File: src/rtl/lsu_pkg.sv
// Shared encodings, FSM states and the access-error rule for the load/store unit.
package lsu_pkg;

    localparam logic [1:0] SZ_BYTE = 2'b00;
    localparam logic [1:0] SZ_HALF = 2'b01;
    localparam logic [1:0] SZ_RSVD = 2'b10;
    localparam logic [1:0] SZ_WORD = 2'b11;

    typedef enum logic [1:0] {
        ST_IDLE,
        ST_READ,
        ST_WRITE,
        ST_RESP
    } lsu_state_t;

    // Addresses are widened to 64 bits so one function serves any ADDR_W.
    function automatic logic access_error(
        input logic [1:0]  size,
        input logic [1:0]  off,
        input logic [63:0] word_addr,
        input logic [63:0] last_word
    );
        logic bad_align;
        case (size)
            SZ_HALF: bad_align = off[0];
            SZ_WORD: bad_align = (off != 2'b00);
            SZ_RSVD: bad_align = 1'b1;
            default: bad_align = 1'b0;
        endcase
        return bad_align || (word_addr > last_word);
    endfunction

endpackage

File: src/rtl/lsu_lane_align.sv
// Big-endian lane extraction for loads and lane merging for sub-word stores.
module lsu_lane_align
    import lsu_pkg::*;
(
    input  logic [31:0] word,
    input  logic [1:0]  off,
    input  logic [1:0]  size,
    input  logic        is_unsigned,
    input  logic [31:0] wdata,
    output logic [31:0] load_value,
    output logic [31:0] merged_word
);

    logic [7:0]  lane_byte;
    logic [15:0] lane_half;

    // Offset 0 is the most significant lane of the word.
    always_comb begin
        lane_byte   = 8'h00;
        lane_half   = 16'h0000;
        load_value  = word;
        merged_word = wdata;
        case (size)
            SZ_BYTE: begin
                case (off)
                    2'd0: lane_byte = word[31:24];
                    2'd1: lane_byte = word[23:16];
                    2'd2: lane_byte = word[15:8];
                    default: lane_byte = word[7:0];
                endcase
                load_value = is_unsigned ? {24'h000000, lane_byte}
                                         : {{24{lane_byte[7]}}, lane_byte};
                case (off)
                    2'd0: merged_word = {wdata[7:0], word[23:0]};
                    2'd1: merged_word = {word[31:24], wdata[7:0], word[15:0]};
                    2'd2: merged_word = {word[31:16], wdata[7:0], word[7:0]};
                    default: merged_word = {word[31:8], wdata[7:0]};
                endcase
            end
            SZ_HALF: begin
                lane_half   = off[1] ? word[15:0] : word[31:16];
                load_value  = is_unsigned ? {16'h0000, lane_half}
                                          : {{16{lane_half[15]}}, lane_half};
                merged_word = off[1] ? {word[31:16], wdata[15:0]}
                                     : {wdata[15:0], word[15:0]};
            end
            default: begin
                load_value  = word;
                merged_word = wdata;
            end
        endcase
    end

endmodule

File: src/rtl/load_store_unit.sv
// Load/store unit: turns byte/half/word requests into aligned word accesses,
// doing read-modify-write for sub-word stores.
module load_store_unit
    import lsu_pkg::*;
#(
    parameter int MEM_BYTES = 4096,
    parameter int ADDR_W    = 32
) (
    input  logic              clk,
    input  logic              reset,
    input  logic              req_valid,
    output logic              req_ready,
    input  logic              req_we,
    input  logic [1:0]        req_size,
    input  logic              req_unsigned,
    input  logic [ADDR_W-1:0] req_addr,
    input  logic [31:0]       req_wdata,
    output logic              resp_valid,
    output logic [31:0]       resp_rdata,
    output logic              resp_err,
    output logic [ADDR_W-1:0] mem_addr,
    output logic              mem_read,
    output logic              mem_write,
    output logic [31:0]       mem_wdata,
    input  logic [31:0]       mem_rdata
);

    localparam logic [63:0] LAST_WORD = 64'(MEM_BYTES - 4);

    lsu_state_t        state;
    logic              lat_we;
    logic [1:0]        lat_size;
    logic              lat_unsigned;
    logic [1:0]        lat_off;
    logic [31:0]       lat_wdata;

    logic [ADDR_W-1:0] word_addr;
    logic              req_err;
    logic [31:0]       load_value;
    logic [31:0]       merged_word;

    assign word_addr = {req_addr[ADDR_W-1:2], 2'b00};
    assign req_err   = access_error(req_size, req_addr[1:0], 64'(word_addr), LAST_WORD);

    // Strobes are gated by reset so a reset cycle can never touch memory.
    assign req_ready = (state == ST_IDLE) && !reset;
    assign mem_read  = (state == ST_READ) && !reset;
    assign mem_write = (state == ST_WRITE) && !reset;

    lsu_lane_align u_lane_align (
        .word        (mem_rdata),
        .off         (lat_off),
        .size        (lat_size),
        .is_unsigned (lat_unsigned),
        .wdata       (lat_wdata),
        .load_value  (load_value),
        .merged_word (merged_word)
    );

    always_ff @(posedge clk) begin
        if (reset) begin
            state        <= ST_IDLE;
            lat_we       <= 1'b0;
            lat_size     <= 2'b00;
            lat_unsigned <= 1'b0;
            lat_off      <= 2'b00;
            lat_wdata    <= 32'h0;
            resp_valid   <= 1'b0;
            resp_rdata   <= 32'h0;
            resp_err     <= 1'b0;
            mem_addr     <= '0;
            mem_wdata    <= 32'h0;
        end else begin
            case (state)
                ST_IDLE: begin
                    if (req_valid) begin
                        lat_we       <= req_we;
                        lat_size     <= req_size;
                        lat_unsigned <= req_unsigned;
                        lat_off      <= req_addr[1:0];
                        lat_wdata    <= req_wdata;
                        mem_addr     <= word_addr;
                        resp_rdata   <= 32'h0;
                        resp_err     <= req_err;
                        if (req_err) begin
                            resp_valid <= 1'b1;
                            state      <= ST_RESP;
                        end else if (req_we && req_size == SZ_WORD) begin
                            mem_wdata <= req_wdata;
                            state     <= ST_WRITE;
                        end else begin
                            state <= ST_READ;
                        end
                    end
                end
                ST_READ: begin
                    if (lat_we) begin
                        mem_wdata <= merged_word;
                        state     <= ST_WRITE;
                    end else begin
                        resp_rdata <= load_value;
                        resp_valid <= 1'b1;
                        state      <= ST_RESP;
                    end
                end
                ST_WRITE: begin
                    resp_valid <= 1'b1;
                    state      <= ST_RESP;
                end
                default: begin
                    resp_valid <= 1'b0;
                    state      <= ST_IDLE;
                end
            endcase
        end
    end

endmodule
File: config.mk
export PLATFORM = ihp-sg13g2
export DESIGN_NAME = load_store_unit
export DESIGN_NICKNAME = d
export VERILOG_FILES = /design/src/rtl/lsu_pkg.sv /design/src/rtl/lsu_lane_align.sv /design/src/rtl/load_store_unit.sv
export SDC_FILE = /design/constraint.sdc
export NUM_CORES = 1
export LEC_CHECK = 0
export ABC_AREA = 1
export BUFFER_PORTS_ARGS = -buffer_cell sg13g2_buf_2
export CORE_ASPECT_RATIO = 1.1
export CORE_MARGIN = 17
export CORE_UTILIZATION = 45
export DETAILED_ROUTE_END_ITERATION = 10
export PLACE_DENSITY_LB_ADDON = 0.12
export SLEW_MARGIN = 25
export SYNTH_ARGS = -nofsm -noshare
export SYNTH_HDL_FRONTEND = slang
export SYNTH_SLANG_ARGS = --single-unit
File: constraint.sdc
create_clock -name clk -period 2.05 [get_ports clk]
set_input_delay 0.205 -clock clk [delete_from_list [all_inputs] [get_ports clk]]
set_output_delay 0.205 -clock clk [all_outputs]
set_load 0.05 [all_outputs]
==> impl_metrics.tcl, run 1 <==
set metrics [dict create \
    layout.nets 1559 \
    fin_util_pct 62.0 \
    place_area_um2 16700 \
    taps 0 \
    setup_tns_ns 0 \
    seq_power_share_pct 45.4 \
    synth_top_area_share_pct 47.8 \
    clock_latency_ns 0.38 \
    ios 204 \
    hold_depth 3 \
    via_per_inst 5.36 \
    grt_pass1_vias 7921 \
    synthCells 1004 \
    gp_congestion 0.597 \
    maxSlewHeadroom_pct 88.5 \
    cts.clk_slew.worst_paths_ns 0.02 \
    grt_usage_pct 10.9 \
    fin_area_um2 18800 \
    setup_viol 0 \
    synth_warnings 1 \
    diodes 0 \
    fin_crit_ns 1.64 \
    hpwl_um 29400 \
    crit_fanout 8 \
    syn_area_um2 13900 \
    start_kind "primary input" \
    cts_tree "done" \
    hold_viol_final 0 \
    combinationalPowerShare_pct 17.9 \
    critical_path_class "primary input to flop" \
    cts_setup_buffers 0 \
    rsz0062_at_grt "no" \
    num_vias 7839 \
    cts_buffers 49 \
    grt_pass1_wl_um 54500 \
    synth_top_area_cell "dfrbpq_1" \
    ys_types 29 \
    swShare_pct 24.6 \
    netSwitchingPower_mw 2.22 \
    rows 48 \
    root_buffer "buf_8" \
    initial_core_util_pct 45.9 \
    fillers 1671 \
    antenna_found_initial 0 \
    violations "max-fanout violations" \
    htreeDepth 5 \
    worst_ep_required_time_ns 2.31 \
    ant_nets 0 \
    cp.arrival_ns 1.90 \
    synthTopCellsByArea "dfrbpq_1 (48%), nand2_1 (12%), a21oi_1 (7.7%)" \
    drv_cap 0 \
    fin_worst_skew_ns 0.0158 \
    syn_area_per_cell_um2 13.9 \
    ys_ff_latch 136 \
    p_per_area_nw_per_um2 480 \
    hold_class "primary input to flop" \
    first_iter_violations 468 \
    drt_drc_violations_left 0 \
    outcome "complete, but fails checks" \
    drt_pre_antenna_iters 4 \
    portBuffers 201 \
    worst_pin_slew_ns 0.288 \
    ys_seq_area_share_pct 47.8 \
    reg2regPathDepth 9 \
    coreArea_um2 30400 \
    cts_resized 0 \
    p_int_mw 6.81 \
    wire_per_inst_um 24.9 \
    die_y_um 219 \
    dieArea_um2 44100 \
    grt_max_degree 17 \
    wl_um 36400 \
    drv_fanout 1 \
    max_freq_ghz 0.610 \
    die_w_um 202 \
    clk_path_buf_depth 3 \
    syn_to_final_growth_pct 35.1 \
    cts.sinks 136 \
    drive_above_1_share_pct 19.6 \
    grt_overflow 0 \
    drv_slew 0 \
    irDropWorstVdd_uv 42100 \
    endpoint_kind "flop" \
    power.share.clock_pct 36.7 \
    fin_crit_sh_pct 80.0 \
    power_leakage_nw 831 \
]
==> cells in the mapped netlist (all sizes together) <==
| cell | number |
|---|---|
| inv | 129 |
| a21oi | 129 |
| tiehi | 1 |
| nor2b | 28 |
| o21ai | 108 |
| a21o | 8 |
| a221oi | 2 |
| buf | 69 |
| nor2 | 80 |
| and2 | 1 |
| nand3 | 26 |
| nand4 | 10 |
| mux2 | 6 |
| a22oi | 30 |
| nand2b | 6 |
| tielo | 1 |
| dfrbpq | 136 |
| nor3 | 2 |
| nand2 | 232 |
==> area by class of cell <==
type	instances	area, um2	area share (%)
clock buffer	49	1500	7.98
clock inverter	8	43.5	0.231
inverter	129	722	3.83
multi-input combinational	668	5780	30.7
sequential	136	6660	35.4
tie	138	1000	5.32
timing repair buffer	334	3130	16.6
==> flip-flops by register name (all words and copies together) (netlist names) <==
register and cells:
lat_off 2, lat_size 2, lat_unsigned 1, lat_wdata 32
lat_we 1, mem_addr 30, mem_wdata 32, resp_err 1
resp_rdata 32, resp_valid 1, state 2
==> per-stage QoR <==
stage / power, mW / worst slack, ns / instances / hold slack [ns]
floorplan: 5.22 / 0.851 / 1140 / 0.279
CTS: 9.04 / 0.406 / 1452 / 0.00136
global route: 9.37 / 0.221 / 1462 / 0.00331
detailed placement: 5.69 / 0.381 / 1368 / 0.294
global placement: 5.68 / 0.405 / 1368 / 0.288
finish: 9.04 / 0.410 / 1462 / 0.0135
==> routing by layer <==
layer	up-vias	GRT usage [%]	routed length (um)	share of wire, %
Metal5	-	0	28	0.077
Metal4	7	0.436	1630	4.5
Metal3	219	16.8	16000	44
Metal2	3492	27.8	18700	51
Metal1	4121	-	-	-
==> path summary, 6_finish.rpt <==
kind / from / to / slack (ns)
worst max register to register: lat_off[1] / mem_wdata[19] / 0.46
worst min-delay path: req_we / lat_we / 0.01
worst min register to register: resp_rdata[18] / resp_rdata[18] / 0.30
worst max-delay path: req_addr[12] / mem_wdata[19] / 0.41
==> power groups by stage <==
stage | combinational (mW) | sequential [mW] | clock [mW]
finish | 1.62 | 4.10 | 3.32
floorplan | 0.812 | 4.41 | 0
CTS | 1.60 | 4.10 | 3.34
global route | 1.77 | 4.12 | 3.48
global placement | 1.55 | 4.12 | 0
detailed placement | 1.56 | 4.13 | 0
==> cells by family (layout without fill, tap and decap cells) <==
group,count (synthesis),in the layout,share of synthesized area (%)
AND/OR/NAND/NOR,385,385,21.5
buffers and inverters,198,520,10.7
multiplexers,6,6,0.781
AO/OA/AOI/OAI,277,277,19.1
other,2,138,0.104
flip-flops,136,136,47.8
==> layout by cell type (no fill, tap or decap), drive strengths merged <==
master / Yosys / routed
buf: 69 / 346
nand2: 232 / 232
inv: 129 / 137
dfrbpq: 136 / 136
tiehi: 1 / 136
a21oi: 129 / 129
o21ai: 108 / 108
nor2: 80 / 80
dlygate4sd3: 0 / 37
a22oi: 30 / 30
nor2b: 28 / 28
nand3: 26 / 26
nand4: 10 / 10
a21o: 8 / 8
mux2: 6 / 6
nand2b: 6 / 6
nor3: 2 / 2
a221oi: 2 / 2
tielo: 1 / 2
and2: 1 / 1
==> worst max-delay path, cell delays in order <==
cell and delay [ns]:
dlygate4sd3_1 0.37, buf_2 0.09, nor2_1 0.12, nand2_1 0.07
nor3_1 0.15, nand3_1 0.11, nand2_1 0.13, nand2_2 0.08
nor2b_2 0.08, buf_2 0.15, buf_1 0.18, nand2_1 0.07
nor2b_1 0.08
==> what timing repair did <==
action                                  in CTS  in global routing
endpoints found under the setup margin       0                  0
hold buffers                                27                 10
hold endpoints to repair                    27                 10
(Power assumes the default switching activity.)
==> run 2, diff against run 1 <==
clock period = 1.3 ns   (was 2.05 ns; I/O delays follow)
==> run 2 against run 1 <==
  * The flow still finishes with violations (max-fanout violations)
  * Worst setup slack worse by 0.34 ns
  * Utilization is 3.7 points higher
  * Global-route usage is 0.33 points higher
  * Power is 60% higher
  * Cell count is 5.3% higher
  * Die area stayed put
  * Flip-flop and latch count stayed put
  * Via count is 3.7% higher
  * Routed wire length is 3.3% higher
  * Clock power is 56% higher
  * Clock skew is 0.0020 ns lower
  * Critical path type is now flop to flop
  * Highest routed layer unchanged
==> impl_metrics.tcl, run 2 (synthesized netlist as in run 1, its figures left out) <==
set metrics [dict create \
    fin_worst_skew_ns 0.0138 \
    fillers 1629 \
    slowest_stage "dfrbpq_2" \
    route.metal4.wl_um 1670 \
    grt_usage_pct 11.2 \
    p_total_mw 14.5 \
    hpwl_um 30100 \
    combinationalPowerShare_pct 19.7 \
    wire_per_inst_um 24.4 \
    critical_path_class "flop to flop" \
    top_layer "Metal5" \
    cts.sinks 136 \
    num_vias 8129 \
    cts.clk_slew.worst_paths_ns 0.03 \
    fin_area_um2 20000 \
    die_y_um 219 \
    grt_pass1_wl_um 56400 \
    die_w_um 202 \
    hold_class "primary input to flop" \
    drv_slew 0 \
    setup_viol 0 \
    first_iter_violations 446 \
    wl_um 37600 \
    ant_nets 0 \
    start_kind "flop" \
    worst_pin_slew_ns 0.206 \
    antenna_found_initial 0 \
    place_area_um2 17300 \
    max_freq_ghz 0.815 \
    crit_fanout 6 \
    ios 204 \
    worst_ep_required_time_ns 1.55 \
    hold_viol_final 0 \
    root_buffer "buf_8" \
    seq_power_share_pct 44.6 \
    layout_commonest_cell "buf_2" \
    setup_tns_ns 0 \
    maxSlewHeadroom_pct 91.8 \
    metal3_length_um 16200 \
    worst_slack_ns 0.0730 \
    layout.cells.non_filler 1540 \
    fin_crit_ns 1.23 \
    placedCellCount 1416 \
    syn_to_final_growth_pct 43.2 \
    gp_congestion 0.584 \
    rows 48 \
    grt_overflow 0 \
    pre_cts_ws_ns -0.102 \
    fin_crit_sh_pct 94.4 \
    drv_cap 0 \
    portBuffers 201 \
    grt_pass1_vias 8398 \
    irDropWorstVdd_uv 13700 \
    drv_fanout 1 \
    htreeDepth 5 \
    path_cells "buf_8 -> nor2_2 -> buf_2 -> nand2_1 -> inv_1 -> a21oi_1 -> nand2_1 -> o21ai_1 -> nand2_1 -> nor2b_1" \
    drt_drc_violations_left 0 \
    layout.nets 1637 \
    wl_metal2_um 19700 \
    swShare_pct 24.4 \
    drive_above_1_share_pct 22.0 \
    worst_path_largest_cell_delay_ns 0.20 \
    p_int_mw 11.0 \
    violations "max-fanout violations" \
    power_leakage_nw 776 \
    cts_tree "done" \
    cp_top_family "simple AND/OR/NAND/NOR gates" \
    via_per_inst 5.28 \
    endpoint_kind "flop" \
    drt_pre_antenna_iters 5 \
    p_per_area_nw_per_um2 725 \
    initial_core_util_pct 45.9 \
    outcome "complete, but fails checks" \
    grt_max_degree 17 \
    dieArea_um2 44100 \
    clk_path_buf_depth 3 \
    final_cell_mix "buf_2 (227), nand2_1 (220), tiehi (136)" \
    clock_latency_ns 0.37 \
    reg_top3 "lat_wdata (32), mem_wdata (32), resp_rdata (32)" \
    netSwitchingPower_mw 3.53 \
    crit_path_frequent_cell "nand2_1" \
    fin_util_pct 65.7 \
    holdWs_ns 0.0111 \
    path_buf_inv 3 \
    diodes 0 \
    cts_buffers 49 \
    power.share.clock_pct 35.8 \
    taps 0 \
    coreArea_um2 30400 \
    cp.arrival_ns 1.48 \
]
## run 2: cell count changes in the layout (fill, tap and decap cells not counted), sizes merged
cell,change
buf,+52
dlygate4sd3,+26
## run 2: power by group through the flow
stage	combinational [mW]	clock [mW]	sequential, mW
finish	2.85	5.18	6.46
global route	3.09	5.43	6.49
CTS	2.79	5.23	6.46
detailed placement	2.66	0	6.50
global placement	2.63	0	6.49
floorplan	1.28	0	6.95
## run 2: routing by layer
layer / track usage, % / up-vias
Metal3: 17.3 / 192
Metal4: 0.446 / 4
Metal2: 28.6 / 3662
Metal5: 0 / -
Metal1: - / 4271
## run 2: timing repair
| action | 4_1_cts | 5_1_grt |
|---|---|---|
| hold endpoints to repair | 63 | 0 |
| hold buffers | 63 | 0 |
| pin swaps | 0 | 1 |
| resized for setup | 6 | 19 |
| setup buffers | 0 | 5 |
| setup endpoints to repair | 6 | 86 |
## run 2: layout make-up
type                    count  area (um2)  area share (%)
flip-flops and latches    136        6670            33.4
multi-input cells         668        5810            29.1
repair buffers            412        4230            21.2
clock buffers              49        1500            7.53
tie cells                 138        1000            5.01
inverters                 129         724            3.62
clock inverters             8        43.5           0.218
## run 2: path summary, 6_finish.rpt
path | start | to | slack (ns) | depth (start not counted)
max | lat_off[1] | mem_wdata[31] | 0.07 | 10
min | req_size[1] | lat_size[1] | 0.01 | 3
max reg2reg | lat_off[1] | mem_wdata[31] | 0.07 | 10
min reg2reg | resp_valid | resp_valid | 0.30 | 2
## run 2: worst reg2reg max path: stages, from the launching register on
cell and delay [ns]:
dfrbpq_2 0.20, buf_8 0.10, nor2_2 0.08, buf_2 0.11, nand2_1 0.13, inv_1 0.11, a21oi_1 0.09, nand2_1 0.04
o21ai_1 0.10, nand2_1 0.06, nor2b_1 0.09
==> run 3, diff against run 2 <==
CORE_UTILIZATION = 48   (was 45)
MAX_ROUTING_LAYER = Metal4   (was unset)
==> run 3 against run 2 <==
  * Non-clock buffer count is 14 lower
  * Combinational power is 3% higher
  * The run still ends with max-fanout violations unresolved
  * Die area is 5.3% lower
==> impl_metrics.tcl, run 3 (synthesized netlist as in run 1, its figures left out) <==
set metrics [dict create \
    clock_latency_ns 0.37 \
    p_per_area_nw_per_um2 727 \
    worst_path_largest_cell_delay_ns 0.36 \
    layout.area.seq_um2 6670 \
    slowest_stage "dlygate4sd3_1" \
    initial_core_util_pct 49.4 \
    layout.cells.non_filler 1526 \
    irDropWorstVdd_uv 11600 \
    diodes 0 \
    cts.sinks 136 \
    power_leakage_nw 655 \
    reg_top3 "lat_wdata (32), mem_wdata (32), resp_rdata (32)" \
    crit_fanout 6 \
    drv_slew 0 \
    holdWs_ns 0.0256 \
    final_cell_mix "buf_2 (230), nand2_1 (218), tiehi (136)" \
    reg2regPathDepth 9 \
    hpwl_um 29400 \
    grt_overflow 0 \
    wire_per_inst_um 24.7 \
    rows 46 \
    die_w_um 197 \
    hold_viol_final 0 \
    rr_endpoint "mem_addr[3]" \
    outcome "complete, but fails checks" \
    min_from "req_addr[28]" \
    setup_tns_ns 0 \
    maxSlewHeadroom_pct 89.5 \
    fin_crit_ns 1.25 \
    dieArea_um2 41800 \
    ant_nets 0 \
    worstReg2RegStart "state[1]" \
    endpoint_kind "flop" \
    cp.arrival_ns 1.50 \
    portBuffers 201 \
    layout.nets 1623 \
    placedCellCount 1408 \
    htreeDepth 5 \
    grt_pass1_wl_um 57400 \
    cts.clk_slew.worst_paths_ns 0.02 \
    worst_slack_ns 0.0466 \
    drv_fanout 1 \
    first_iter_violations 490 \
    die_y_um 213 \
    wl_um 37700 \
    drt_pre_antenna_iters 5 \
    grt_usage_pct 16.6 \
    hold_class "primary input to flop" \
    via_per_inst 5.35 \
    cts_buffers 49 \
    critical_path_class "primary input to flop" \
    antenna_found_initial 0 \
    coreArea_um2 28200 \
    violations "max-fanout violations" \
    syn_to_final_growth_pct 43.9 \
    p_total_mw 14.6 \
    setup_viol 0 \
    grt_pass1_vias 8261 \
    fin_worst_skew_ns 0.00745 \
    max_freq_ghz 0.798 \
    drt_drc_violations_left 0 \
    fin_crit_sh_pct 96.4 \
    layout_commonest_cell "buf_2" \
    drive_above_1_share_pct 23.3 \
    worst_ep_required_time_ns 1.54 \
    worst_pin_slew_ns 0.263 \
    root_buffer "buf_8" \
    clk_path_buf_depth 3 \
    min_to "mem_addr[28]" \
    multiInputGateArea_um2 5820 \
    hold_depth 4 \
    grt_max_degree 17 \
    drv_cap 0 \
    path_cells "dlygate4sd3_1 -> buf_2 -> nor2_2 -> nand3_1 -> nor2_2 -> nand3_1 -> nand2_2 -> nand3_1 -> buf_8 -> buf_4 -> nand2_1 -> nand2_1 -> nor2b_1" \
    num_vias 8168 \
    rsz0062_at_grt "yes" \
    gp_congestion 0.761 \
    start_kind "primary input" \
    ios 204 \
    cts_tree "done" \
    pre_cts_ws_ns -0.131 \
    fillers 1375 \
    reg2reg_slack_ns 0.07 \
    taps 0 \
    crit_path_frequent_cell "nand3_1" \
]
run 3: changes by cell type in the layout (fill, tap and decap cells not counted), moves of 2 or more:
cell / delta
buf_2: +3
nand2_2: +2
nor2_2: +4
nor2_1: -4
dlygate4sd2_1: +2
nand2_1: -2
buf_1: -28
buf_8: +8
run 3: repair_timing:
| item | 4_1_cts | 5_1_grt |
|---|---|---|
| hold endpoints to repair | 66 | 0 |
| resized for setup | 7 | 44 |
| pin swaps | 0 | 7 |
| setup endpoints to repair | 11 | 93 |
| hold buffers | 65 | 0 |
| setup buffers | 0 | 4 |
run 3: through the flow:
step / cell area, um2 / utilization [%]
after detailed placement: 17300 / 61.3
after global routing: 20100 / 71.2
after global placement: 17300 / 61.3
final: 20100 / 71.2
after floorplan: 14900 / -
after CTS: 19900 / 70.6
run 3: worst max-delay path by stage:
stage,start,to,depth (start not counted)
floorplan,lat_off[1],resp_rdata[29],12
global placement,req_addr[28],mem_wdata[24],13
detailed placement,req_addr[30],mem_wdata[24],13
CTS,req_addr[1],mem_wdata[24],14
global route,state[1],resp_rdata[2],10
finish,req_addr[17],mem_wdata[23],13
run 3: layout make-up:
| type | instances | share of cell area, % |
|---|---|---|
| repair buffers | 398 | 21.5 |
| inverters | 129 | 3.61 |
| flip-flops and latches | 136 | 33.2 |
| clock buffers | 49 | 7.49 |
| multi-input cells | 668 | 29.0 |
| clock inverters | 8 | 0.217 |
| tie cells | 138 | 4.99 |
run 3: power breakdown:
part	total, mW	switching [mW]	internal [mW]
registers	6.46	0.186	6.27
logic	2.93	1.83	1.09
clock network	5.22	1.56	3.66
total	14.6	3.58	11.0
run 3: routing by layer:
metal	track usage, %	up-vias	part of all wire [%]	routed length (um)
Metal1	-	4247	-	-
Metal2	30.6	3653	52	19800
Metal3	18.4	268	43	16200
Metal4	0.330	0	4.7	1780
Metal5	-	-	0	0
run 3: critical path, delay by kind of cell:
kind / cells / cell delay [ns]
simple gates: 9 / 0.69
buf+inv: 4 / 0.66
